**config.mk**
```make
export PLATFORM = ihp-sg13g2
export DESIGN_NAME = frost32_lsu
export DESIGN_NICKNAME = d
export VERILOG_FILES = /design/src/rtl/frost32_lsu_pkg.sv /design/src/rtl/frost32_lsu_lane.sv /design/src/rtl/frost32_lsu.sv
export SDC_FILE = /design/constraint.sdc
export NUM_CORES = 1
export LEC_CHECK = 0
export BUFFER_PORTS_ARGS = -buffer_cell sg13g2_buf_1
export CORE_MARGIN = 24
export CORE_UTILIZATION = 55
export CTS_CLUSTER_SIZE = 6
export DETAILED_ROUTE_END_ITERATION = 7
export PLACE_DENSITY = 0.9
export SYNTH_ARGS = -nofsm -noshare
export SYNTH_HDL_FRONTEND = slang
export SYNTH_SLANG_ARGS = --single-unit
```
**constraint.sdc**
```tcl
create_clock -name clk -period 2.8 [get_ports clk]
set_input_delay 0.14 -clock clk [delete_from_list [all_inputs] [get_ports clk]]
set_output_delay 0.14 -clock clk [all_outputs]
set_load 0.01 [all_outputs]
```
**src/rtl/frost32_lsu_pkg.sv**
```systemverilog
// Shared types for the FROST32 load/store unit: access encoding, FSM
// states, the latched request record and small classification helpers.
package frost32_lsu_pkg;

    // Load/store encoding as produced by the instruction decoder.
    typedef enum logic [2:0] {
        LD32  = 3'd0,
        LDU16 = 3'd1,
        LDS16 = 3'd2,
        LDU8  = 3'd3,
        LDS8  = 3'd4,
        ST32  = 3'd5,
        ST16  = 3'd6,
        ST8   = 3'd7
    } ldst_type_e;

    typedef enum logic [1:0] {
        LSU_IDLE   = 2'd0,
        LSU_ACCESS = 2'd1,
        LSU_RESP   = 2'd2
    } lsu_state_e;

    typedef enum logic [1:0] {
        SIZE_8  = 2'd0,
        SIZE_16 = 2'd1,
        SIZE_32 = 2'd2
    } access_size_e;

    // Bus cycles an access may wait for mem_ack before it is abandoned.
    localparam int unsigned LSU_TIMEOUT_DEFAULT = 255;

    // Request captured on acceptance and held for the whole access.
    typedef struct packed {
        ldst_type_e  ldst_type;
        logic [31:0] addr;
        logic [31:0] wdata;
        logic [3:0]  rd_index;
    } lsu_req_t;

    function automatic access_size_e access_size(input ldst_type_e t);
        access_size_e s;
        case (t)
            LD32, ST32:         s = SIZE_32;
            LDU16, LDS16, ST16: s = SIZE_16;
            default:            s = SIZE_8;
        endcase
        return s;
    endfunction

    function automatic logic is_store(input ldst_type_e t);
        return (t == ST32) || (t == ST16) || (t == ST8);
    endfunction

    // Words need a 4-byte boundary, halfwords a 2-byte one, bytes anything.
    function automatic logic is_aligned(input ldst_type_e t, input logic [1:0] offset);
        logic ok;
        case (access_size(t))
            SIZE_32: ok = (offset == 2'b00);
            SIZE_16: ok = (offset[0] == 1'b0);
            default: ok = 1'b1;
        endcase
        return ok;
    endfunction

endpackage

```
**src/rtl/frost32_lsu_lane.sv**
```systemverilog
// Byte-lane logic for the LSU: little-endian byte enables, store data
// replication into every lane, and load lane selection with extension.
module frost32_lsu_lane
    import frost32_lsu_pkg::*;
(
    input  ldst_type_e  ldst_type,
    input  logic [1:0]  offset,
    input  logic [31:0] wdata,
    input  logic [31:0] rdata,
    output logic [3:0]  byte_en,
    output logic [31:0] store_data,
    output logic [31:0] load_data
);

    logic [15:0] half_sel;
    logic [7:0]  byte_sel;

    // Byte enables: full word, the halfword picked by offset[1], or one lane.
    always_comb begin
        byte_en = 4'b0000;
        case (access_size(ldst_type))
            SIZE_32: byte_en = 4'b1111;
            SIZE_16: byte_en = offset[1] ? 4'b1100 : 4'b0011;
            default: byte_en = 4'b0001 << offset;
        endcase
    end

    // Store data copied into every lane so the enables alone pick the bytes.
    always_comb begin
        store_data = wdata;
        case (access_size(ldst_type))
            SIZE_32: store_data = wdata;
            SIZE_16: store_data = {2{wdata[15:0]}};
            default: store_data = {4{wdata[7:0]}};
        endcase
    end

    // Load path: pick the addressed lane(s), then zero- or sign-extend.
    always_comb begin
        half_sel  = offset[1] ? rdata[31:16] : rdata[15:0];
        byte_sel  = rdata[7:0];
        case (offset)
            2'd0:    byte_sel = rdata[7:0];
            2'd1:    byte_sel = rdata[15:8];
            2'd2:    byte_sel = rdata[23:16];
            default: byte_sel = rdata[31:24];
        endcase
        load_data = rdata;
        case (ldst_type)
            LDU16:   load_data = {16'h0000, half_sel};
            LDS16:   load_data = {{16{half_sel[15]}}, half_sel};
            LDU8:    load_data = {24'h000000, byte_sel};
            LDS8:    load_data = {{24{byte_sel[7]}}, byte_sel};
            default: load_data = rdata;
        endcase
    end

endmodule

```
**src/rtl/frost32_lsu.sv**
```systemverilog
// FROST32 load/store unit: accepts one decoded load/store at a time, runs a
// single memory access with timeout, and reports completion or error.
//
// Request handshake: a request transfers on a rising edge where req_valid
// and req_ready are both high; req_ready is high only in IDLE, so the
// request fields need only be valid in that cycle (they are latched).
module frost32_lsu
    import frost32_lsu_pkg::*;
#(
    parameter int unsigned TIMEOUT_CYCLES = LSU_TIMEOUT_DEFAULT
) (
    input  logic        clk,
    input  logic        rst_n,
    input  logic        req_valid,
    output logic        req_ready,
    input  logic [2:0]  req_ldst_type,
    input  logic [31:0] req_addr,
    input  logic [31:0] req_wdata,
    input  logic [3:0]  req_rd_index,
    output logic        mem_req,
    output logic        mem_we,
    output logic [31:0] mem_addr,
    output logic [3:0]  mem_byte_en,
    output logic [31:0] mem_wdata,
    input  logic        mem_ack,
    input  logic [31:0] mem_rdata,
    output logic        res_valid,
    output logic [31:0] res_data,
    output logic [3:0]  res_rd_index,
    output logic        st_done,
    output logic        err_misalign,
    output logic        err_bus,
    output logic        busy,
    output lsu_state_e  state
);

    // Count value seen on the last permitted ack-less ACCESS cycle.
    localparam logic [7:0] TIMEOUT_LAST = 8'(TIMEOUT_CYCLES - 1);

    lsu_req_t    cur;
    logic [7:0]  timeout_cnt;
    ldst_type_e  in_type;
    logic [3:0]  lane_byte_en;
    logic [31:0] lane_store_data;
    logic [31:0] lane_load_data;

    assign in_type   = ldst_type_e'(req_ldst_type);
    assign req_ready = (state == LSU_IDLE);
    assign busy      = ~req_ready;

    // Lane logic always works on the latched request, so the bus fields
    // and the load extraction stay stable for the whole access.
    frost32_lsu_lane u_lane (
        .ldst_type  (cur.ldst_type),
        .offset     (cur.addr[1:0]),
        .wdata      (cur.wdata),
        .rdata      (mem_rdata),
        .byte_en    (lane_byte_en),
        .store_data (lane_store_data),
        .load_data  (lane_load_data)
    );

    // Bus fields are derived from the registered request and qualified by the
    // registered mem_req, so they are constant while mem_req is high and zero
    // whenever no access is outstanding (including straight after reset).
    always_comb begin
        mem_we      = mem_req & is_store(cur.ldst_type);
        mem_addr    = mem_req ? {cur.addr[31:2], 2'b00} : 32'h0000_0000;
        mem_byte_en = mem_req ? lane_byte_en : 4'b0000;
        mem_wdata   = mem_req ? lane_store_data : 32'h0000_0000;
    end

    // Control FSM: accept, access with timeout, one-cycle response pulse.
    always_ff @(posedge clk or negedge rst_n) begin
        if (!rst_n) begin
            state        <= LSU_IDLE;
            cur          <= '0;
            timeout_cnt  <= 8'd0;
            mem_req      <= 1'b0;
            res_valid    <= 1'b0;
            res_data     <= 32'h0000_0000;
            res_rd_index <= 4'h0;
            st_done      <= 1'b0;
            err_misalign <= 1'b0;
            err_bus      <= 1'b0;
        end else begin
            res_valid    <= 1'b0;
            st_done      <= 1'b0;
            err_misalign <= 1'b0;
            err_bus      <= 1'b0;
            case (state)
                LSU_IDLE: begin
                    if (req_valid) begin
                        if (is_aligned(in_type, req_addr[1:0])) begin
                            cur.ldst_type <= in_type;
                            cur.addr      <= req_addr;
                            cur.wdata     <= req_wdata;
                            cur.rd_index  <= req_rd_index;
                            timeout_cnt   <= 8'd0;
                            mem_req       <= 1'b1;
                            state         <= LSU_ACCESS;
                        end else begin
                            // Misaligned: report directly, never touch the bus.
                            err_misalign <= 1'b1;
                            state        <= LSU_RESP;
                        end
                    end
                end
                LSU_ACCESS: begin
                    if (mem_ack) begin
                        mem_req     <= 1'b0;
                        timeout_cnt <= 8'd0;
                        if (is_store(cur.ldst_type)) begin
                            st_done <= 1'b1;
                        end else begin
                            res_valid    <= 1'b1;
                            res_data     <= lane_load_data;
                            res_rd_index <= cur.rd_index;
                        end
                        state <= LSU_RESP;
                    end else if (timeout_cnt == TIMEOUT_LAST) begin
                        // This is the TIMEOUT_CYCLES-th cycle without an ack.
                        mem_req     <= 1'b0;
                        timeout_cnt <= 8'd0;
                        err_bus     <= 1'b1;
                        state       <= LSU_RESP;
                    end else begin
                        timeout_cnt <= timeout_cnt + 8'd1;
                    end
                end
                LSU_RESP: begin
                    state <= LSU_IDLE;
                end
                default: begin
                    state <= LSU_IDLE;
                end
            endcase
        end
    end

endmodule
```
==> flow_metrics.tcl, run 1 <==
set metrics [dict create \
    tns_ns 0 \
    cp.arrival_ns 1.92 \
    drt_iter0_drc 483 \
    cts_setup_buffers 0 \
    die_y_um 192 \
    p_comb_share_pct 29.6 \
    pwr-share-seq_pct 43.0 \
    worst_slew_pin_slew_ns 0.466 \
    p_switching_mw 2.46 \
    critPathRequiredTime_ns 2.66 \
    fp-row-count 37 \
    yosysMostFrequentCell "dfrbpq_1" \
    grt_setup_unrepaired "false" \
    grt_usage_pct 11.1 \
    setup_viol 0 \
    critPathTopFamily "simple AND/OR/NAND/NOR gates" \
    path_cells "nor2b_2 > nor3_1 > buf_1 > or2_1 > nand2_1 > a21oi_1 > buf_1" \
    clock.fmax_ghz 0.484 \
    syn-instance-count 598 \
    dieArea_mm2 0.0367 \
    path_buf_inv 2 \
    final_hold_viol_count 0 \
    crit_top_cell "buf_1" \
    violations "fanout limit" \
    start_util_pct 56.5 \
    swShare_pct 28.3 \
    grt_pass1_vias 5937 \
    syn_avg_cell_area_um2 19.0 \
    ir_worst_vdd_mv 13.5 \
    ant_nets 0 \
    synth-seq-cells 122 \
    synth_top_area_share_pct 52.7 \
    hold_path_class "input pin to flop" \
    cts.clk_slew.worst_paths_ns 0.02 \
    syn_area_mm2 0.0113 \
    cts_root_buf "buf_8" \
    finalPower_mw 8.69 \
    clkPwrFrac_pct 27.4 \
    drc_errors 0 \
    cts_tree "done" \
    dp_cells 835 \
    wl_per_cell_um 31.8 \
    place.gp.congestion 0.608 \
    fin_crit_ns 2.06 \
    ys_seq_area_share_pct 52.7 \
    place_hpwl_mm 21.9 \
    max-cap-violations 0 \
    dr.pass1.iters 5 \
    dieWidth_um 192 \
    synth_warnings 1 \
    fin_cells 967 \
    core-area_mm2 0.0201 \
    via_per_inst 6.22 \
    grt_max_degree 17 \
    io_pins 221 \
    nets 1070 \
    htree_levels 5 \
    power.density_mw_per_mm2 561 \
    status "finished, violations left" \
    slowest_delay_ns 0.39 \
    p_int_mw 6.23 \
    clk_latency_ns 0.36 \
    n_fill_cell 746 \
    critical_path_class "flop to output port" \
    grt_pass1_wl_mm 45.6 \
    portBuffers 218 \
    synthTopCellsByCount "122 x dfrbpq_1, 77 x mux2_1, 65 x nand2_1" \
    taps 0 \
    antenna_found_initial 0 \
    cp_slowest_cell "nor3_1" \
    area_delta_synth_final_pct 36.6 \
    drive_gt1_share_pct 6.20 \
    routed_wl_mm 30.7 \
    synth.distinct_cells 38 \
    drv_slew 0 \
    grt_overflow 0 \
    drv_fanout 1 \
    clock_skew_ns 0.0114 \
    clock_path_buffers 3 \
    slew_headroom_pct 81.4 \
    synth.area.top_cells "dfrbpq_1 53%, mux2_1 12%, a22oi_1 5.0%" \
    endpoint_kind "output port" \
    cellLeakagePower_nw 436 \
    crit_fanout 8 \
    ys.flop_type "dfrbpq_1" \
    cts_made_buffers 49 \
    tritoncts_num_sinks 122 \
    holdWs_ns 0.0147 \
    start_kind "flop" \
    antenna_cells 0 \
    period_share_pct 73.7 \
    synth_area_leader_cell "dfrbpq_1" \
    dr_total_vias 6012 \
]
[power groups by stage]
stage	Sequential, mW	Combinational (mW)	Clock [mW]
final	3.73	2.57	2.38
after CTS	3.72	2.53	2.37
after global routing	3.80	2.80	2.48
after global placement	3.71	2.39	0
after detailed placement	3.72	2.44	0
after floorplan	3.63	1.74	0
[cell usage in the layout, fill, tap and decap left out, types with 2 or more instances in the layout]
cell           count
xor2_1             2
inv_1             33
buf_2              2
nand2b_1           7
a21oi_1           53
dlygate4sd3_1     77
a22oi_1           52
and2_1            49
tielo              2
nand3_1           12
nor2b_1            5
a221oi_1           5
a21o_1             7
buf_16            16
buf_1            283
nor2b_2            2
mux2_1            77
nor2_1            18
mux4_1             3
nor3_1             5
nand2_1           65
buf_8             33
and3_1             3
nor2_2             2
dfrbpq_1         122
or2_1              5
o21ai_1           16
[path summary, 6_finish.rpt]
path                         startpoint            end  slack (ns)  depth (start not counted)
max                             cur[68]  mem_wdata[14]        0.74                          7
min                        mem_rdata[7]    res_data[7]        0.01                          3
max reg2reg                    state[1]        cur[17]        1.16                          7
min reg2reg                 res_data[6]    res_data[6]        0.29                          2
max in group asynchronous         rst_n        cur[57]        1.93                          4
min in group asynchronous         rst_n   res_data[19]        0.24                          2
[flip-flops by register name (all words and copies together) (netlist names)]
name,flops
err_bus,1
cur,71
mem_req,1
res_valid,1
st_done,1
res_data,32
state,2
timeout_cnt,8
res_rd_index,4
err_misalign,1
[tightest hold or removal path: stages]
cell and delay, ns:
buf_1 0.06, a22oi_1 0.08, a22oi_1 0.06
[per-stage QoR]
stage          util, %  worst slack (ns)  instance area (um^2)
2_1_floorplan        -              1.70                 11300
3_3_place_gp      63.2              1.18                 12700
3_5_place_dp      63.2              1.10                 12700
4_1_cts           77.1             0.752                 15500
5_1_grt           77.2             0.568                 15500
6_report          77.2             0.736                 15500
[layout make-up]
type                    count  area (um^2)  share of cell area, %
flip-flops and latches    122         5980                   38.6
multi-input cells         398         4480                   28.9
repair buffers            362         3330                   21.5
clock buffers              49         1500                   9.71
inverters                  28          154                  0.996
clock inverters             6         32.7                  0.211
tie cells                   2         14.5                 0.0937
[routing by layer]
| metal | up-vias | wire [um] | track usage, % |
|---|---|---|---|
| Metal1 | 2914 | - | - |
| Metal2 | 2791 | 16600 | 30.1 |
| Metal5 | - | 22 | 0 |
| Metal3 | 300 | 12200 | 15.6 |
| Metal4 | 7 | 1900 | 0.306 |
[logic make-up (layout without fill, tap and decap cells)]
group           after synthesis  count (layout)  share of synthesized area [%]
simple gates                181             181                           13.7
compound gates              134             134                           12.1
flops                       122             122                           52.7
mux                          80              80                           13.3
buf+inv                      77             445                           7.72
xor+xnor                      3               3                          0.384
other cells                   1               2                         0.0640
[repair_timing]
item	4_1_cts	5_1_grt
gates resized for setup	0	0
endpoints found under the hold margin	76	1
hold buffers	76	1
Power figures use the tool's default switching activity.
==> inputs of run 2 (changes only) <==
--- a/config.mk
+++ b/config.mk
@@ -7,10 +7,10 @@
 export LEC_CHECK = 0
 export BUFFER_PORTS_ARGS = -buffer_cell sg13g2_buf_1
 export CORE_MARGIN = 24
-export CORE_UTILIZATION = 55
+export CORE_UTILIZATION = 47
 export CTS_CLUSTER_SIZE = 6
 export DETAILED_ROUTE_END_ITERATION = 7
-export PLACE_DENSITY = 0.9
+export PLACE_DENSITY = 0.82
 export SYNTH_ARGS = -nofsm -noshare
 export SYNTH_HDL_FRONTEND = slang
 export SYNTH_SLANG_ARGS = --single-unit
==> constraint.sdc (replaced) <==
create_clock -name clk -period 1.7 [get_ports clk]
set_input_delay 0.085 -clock clk [delete_from_list [all_inputs] [get_ports clk]]
set_output_delay 0.085 -clock clk [all_outputs]
set_load 0.01 [all_outputs]
==> flow_metrics.tcl, run 2 (synthesis gave the netlist of run 1 again) <==
set metrics [dict create \
    status "finished, violations left" \
    violations "fanout limit" \
    place_hpwl_mm 22.5 \
    place_area_mm2 0.0128 \
    cellLeakagePower_nw 605 \
    portBuffers 218 \
    grt_max_degree 17 \
    start_kind "flop" \
    r2r_end "res_data[1]" \
    grt_usage_pct 10.1 \
    regMostFlops "cur" \
    fin_cells 1009 \
    dieArea_mm2 0.0413 \
    period_share_pct 95.6 \
    dr.pass1.iters 4 \
    largest_reg_flops 71 \
    tritoncts_num_sinks 122 \
    slew_headroom_pct 84.7 \
    final_cell_mix "284 x buf_1, 122 x dfrbpq_1, 107 x dlygate4sd3_1" \
    cts_root_buf "buf_8" \
    cp.arrival_ns 1.87 \
    grt_pass1_wl_mm 47.3 \
    crit_start "cur[69]" \
    fp-row-count 40 \
    final_hold_viol_count 0 \
    die_y_um 203 \
    endpoint_kind "flop" \
    r2r_start "cur[69]" \
    final_area_mm2 0.0161 \
    core-area_mm2 0.0234 \
    ff2ff_setup_slack_ns 0.07 \
    setup_viol 0 \
    clock_path_buffers 3 \
    io_pins 221 \
    cts.clk_slew.worst_paths_ns 0.02 \
    drv_fanout 1 \
    top_regs "cur (71), res_data (32), timeout_cnt (8)" \
    grt_pass1_vias 6146 \
    dp_cells 846 \
    wl_per_cell_um 31.9 \
    critPathRequiredTime_ns 1.95 \
    reg2regPathDepth 8 \
    nets 1112 \
    cts_tree "done" \
    drv_slew 0 \
    worst_slew_pin_slew_ns 0.385 \
    max-cap-violations 0 \
    critical_path_class "flop to flop" \
    clk_latency_ns 0.37 \
    power.density_mw_per_mm2 900 \
    taps 0 \
    place.gp.congestion 0.602 \
    dieWidth_um 203 \
    clock.fmax_ghz 0.615 \
    grt_overflow 0 \
    routed_wl_mm 32.1 \
    grt_setup_unrepaired "true" \
    clock_skew_ns 0.0114 \
    crit_end "res_data[1]" \
    crit_fanout 7 \
    area_delta_synth_final_pct 42.3 \
    antenna_cells 0 \
    post-route-util_pct 68.8 \
    start_util_pct 48.4 \
    fin_crit_ns 1.63 \
    cts_made_buffers 49 \
    layout_commonest_cell "buf_1" \
    htree_levels 5 \
    drt_iter0_drc 443 \
    ant_nets 0 \
    ir_worst_vdd_mv 18.2 \
    drc_errors 0 \
    hold_path_class "input pin to flop" \
    drive_gt1_share_pct 7.53 \
    antenna_found_initial 0 \
    dr_total_vias 5961 \
    via_per_inst 5.91 \
]
==> run 2: cell count changes in the layout (fill, tap and decap cells not counted), sizes merged <==
cell,change
dlygate4sd3,+30
buf,+12
==> run 2: worst min path at each step <==
stage	from	endpoint	slack (ns)	depth (start not counted)
3_5_place_dp	req_addr[20]	cur[56]	0.27	2
6_report	mem_rdata[15]	res_data[15]	0.1	4
3_3_place_gp	req_wdata[0]	cur[4]	0.27	2
4_1_cts	mem_rdata[15]	res_data[15]	0.07	4
5_1_grt	mem_rdata[15]	res_data[15]	0.09	4
2_1_floorplan	rst_n	cur[0]	0.18	0
==> run 2: area by class of cell <==
class / count / area, um^2
fill: 1047 / 7320
sequential: 122 / 5980
multi-input combinational: 398 / 4500
timing repair buffer: 404 / 3950
clock buffer: 49 / 1500
inverter: 28 / 154
clock inverter: 6 / 32.7
tie: 2 / 14.5
==> run 2: report_power, final <==
part / internal, mW / switching (mW)
clock network: 2.79 / 1.10
registers: 5.58 / 0.572
logic: 2.08 / 2.39
==> run 2: critical path, cell delays in order, from the launching register on <==
cell and delay, ns:
dfrbpq_1 0.24, buf_1 0.14, buf_2 0.14, xnor2_1 0.10
nor3_2 0.11, buf_1 0.17, a22oi_1 0.10, a22oi_1 0.11
dlygate4sd3_1 0.40
==> run 2: repair_timing <==
item | in CTS | in global routing
hold endpoints to repair | 106 | 0
endpoints found under the setup margin | 9 | 31
hold buffers | 107 | 0
resized for setup | 2 | 11
setup buffers | 0 | 1
cloned | 0 | 0
pin swaps | 0 | 1
==> run 2: layer usage <==
layer	vias up	GRT usage (%)	routed length [um]
Metal1	2995	-	-
Metal5	-	0.0335	35
Metal4	4	0.423	1370
Metal2	2766	26.7	17600
Metal3	196	14.7	13100
==> run 2: through the flow <==
| step | hold slack (ns) | setup TNS [ns] | setup slack (ns) | power, mW |
|---|---|---|---|---|
| 6_report | 0.0988 | 0 | 0.0746 | 14.5 |
| 3_5_place_dp | 0.274 | 0 | 0.318 | 10.2 |
| 5_1_grt | 0.0860 | -0.00128 | -0.00128 | 15.2 |
| 4_1_cts | 0.0733 | -0.00414 | -0.00414 | 14.3 |
| 2_1_floorplan | 0.175 | 0 | 0.597 | 8.86 |
| 3_3_place_gp | 0.274 | 0 | 0.375 | 10.1 |
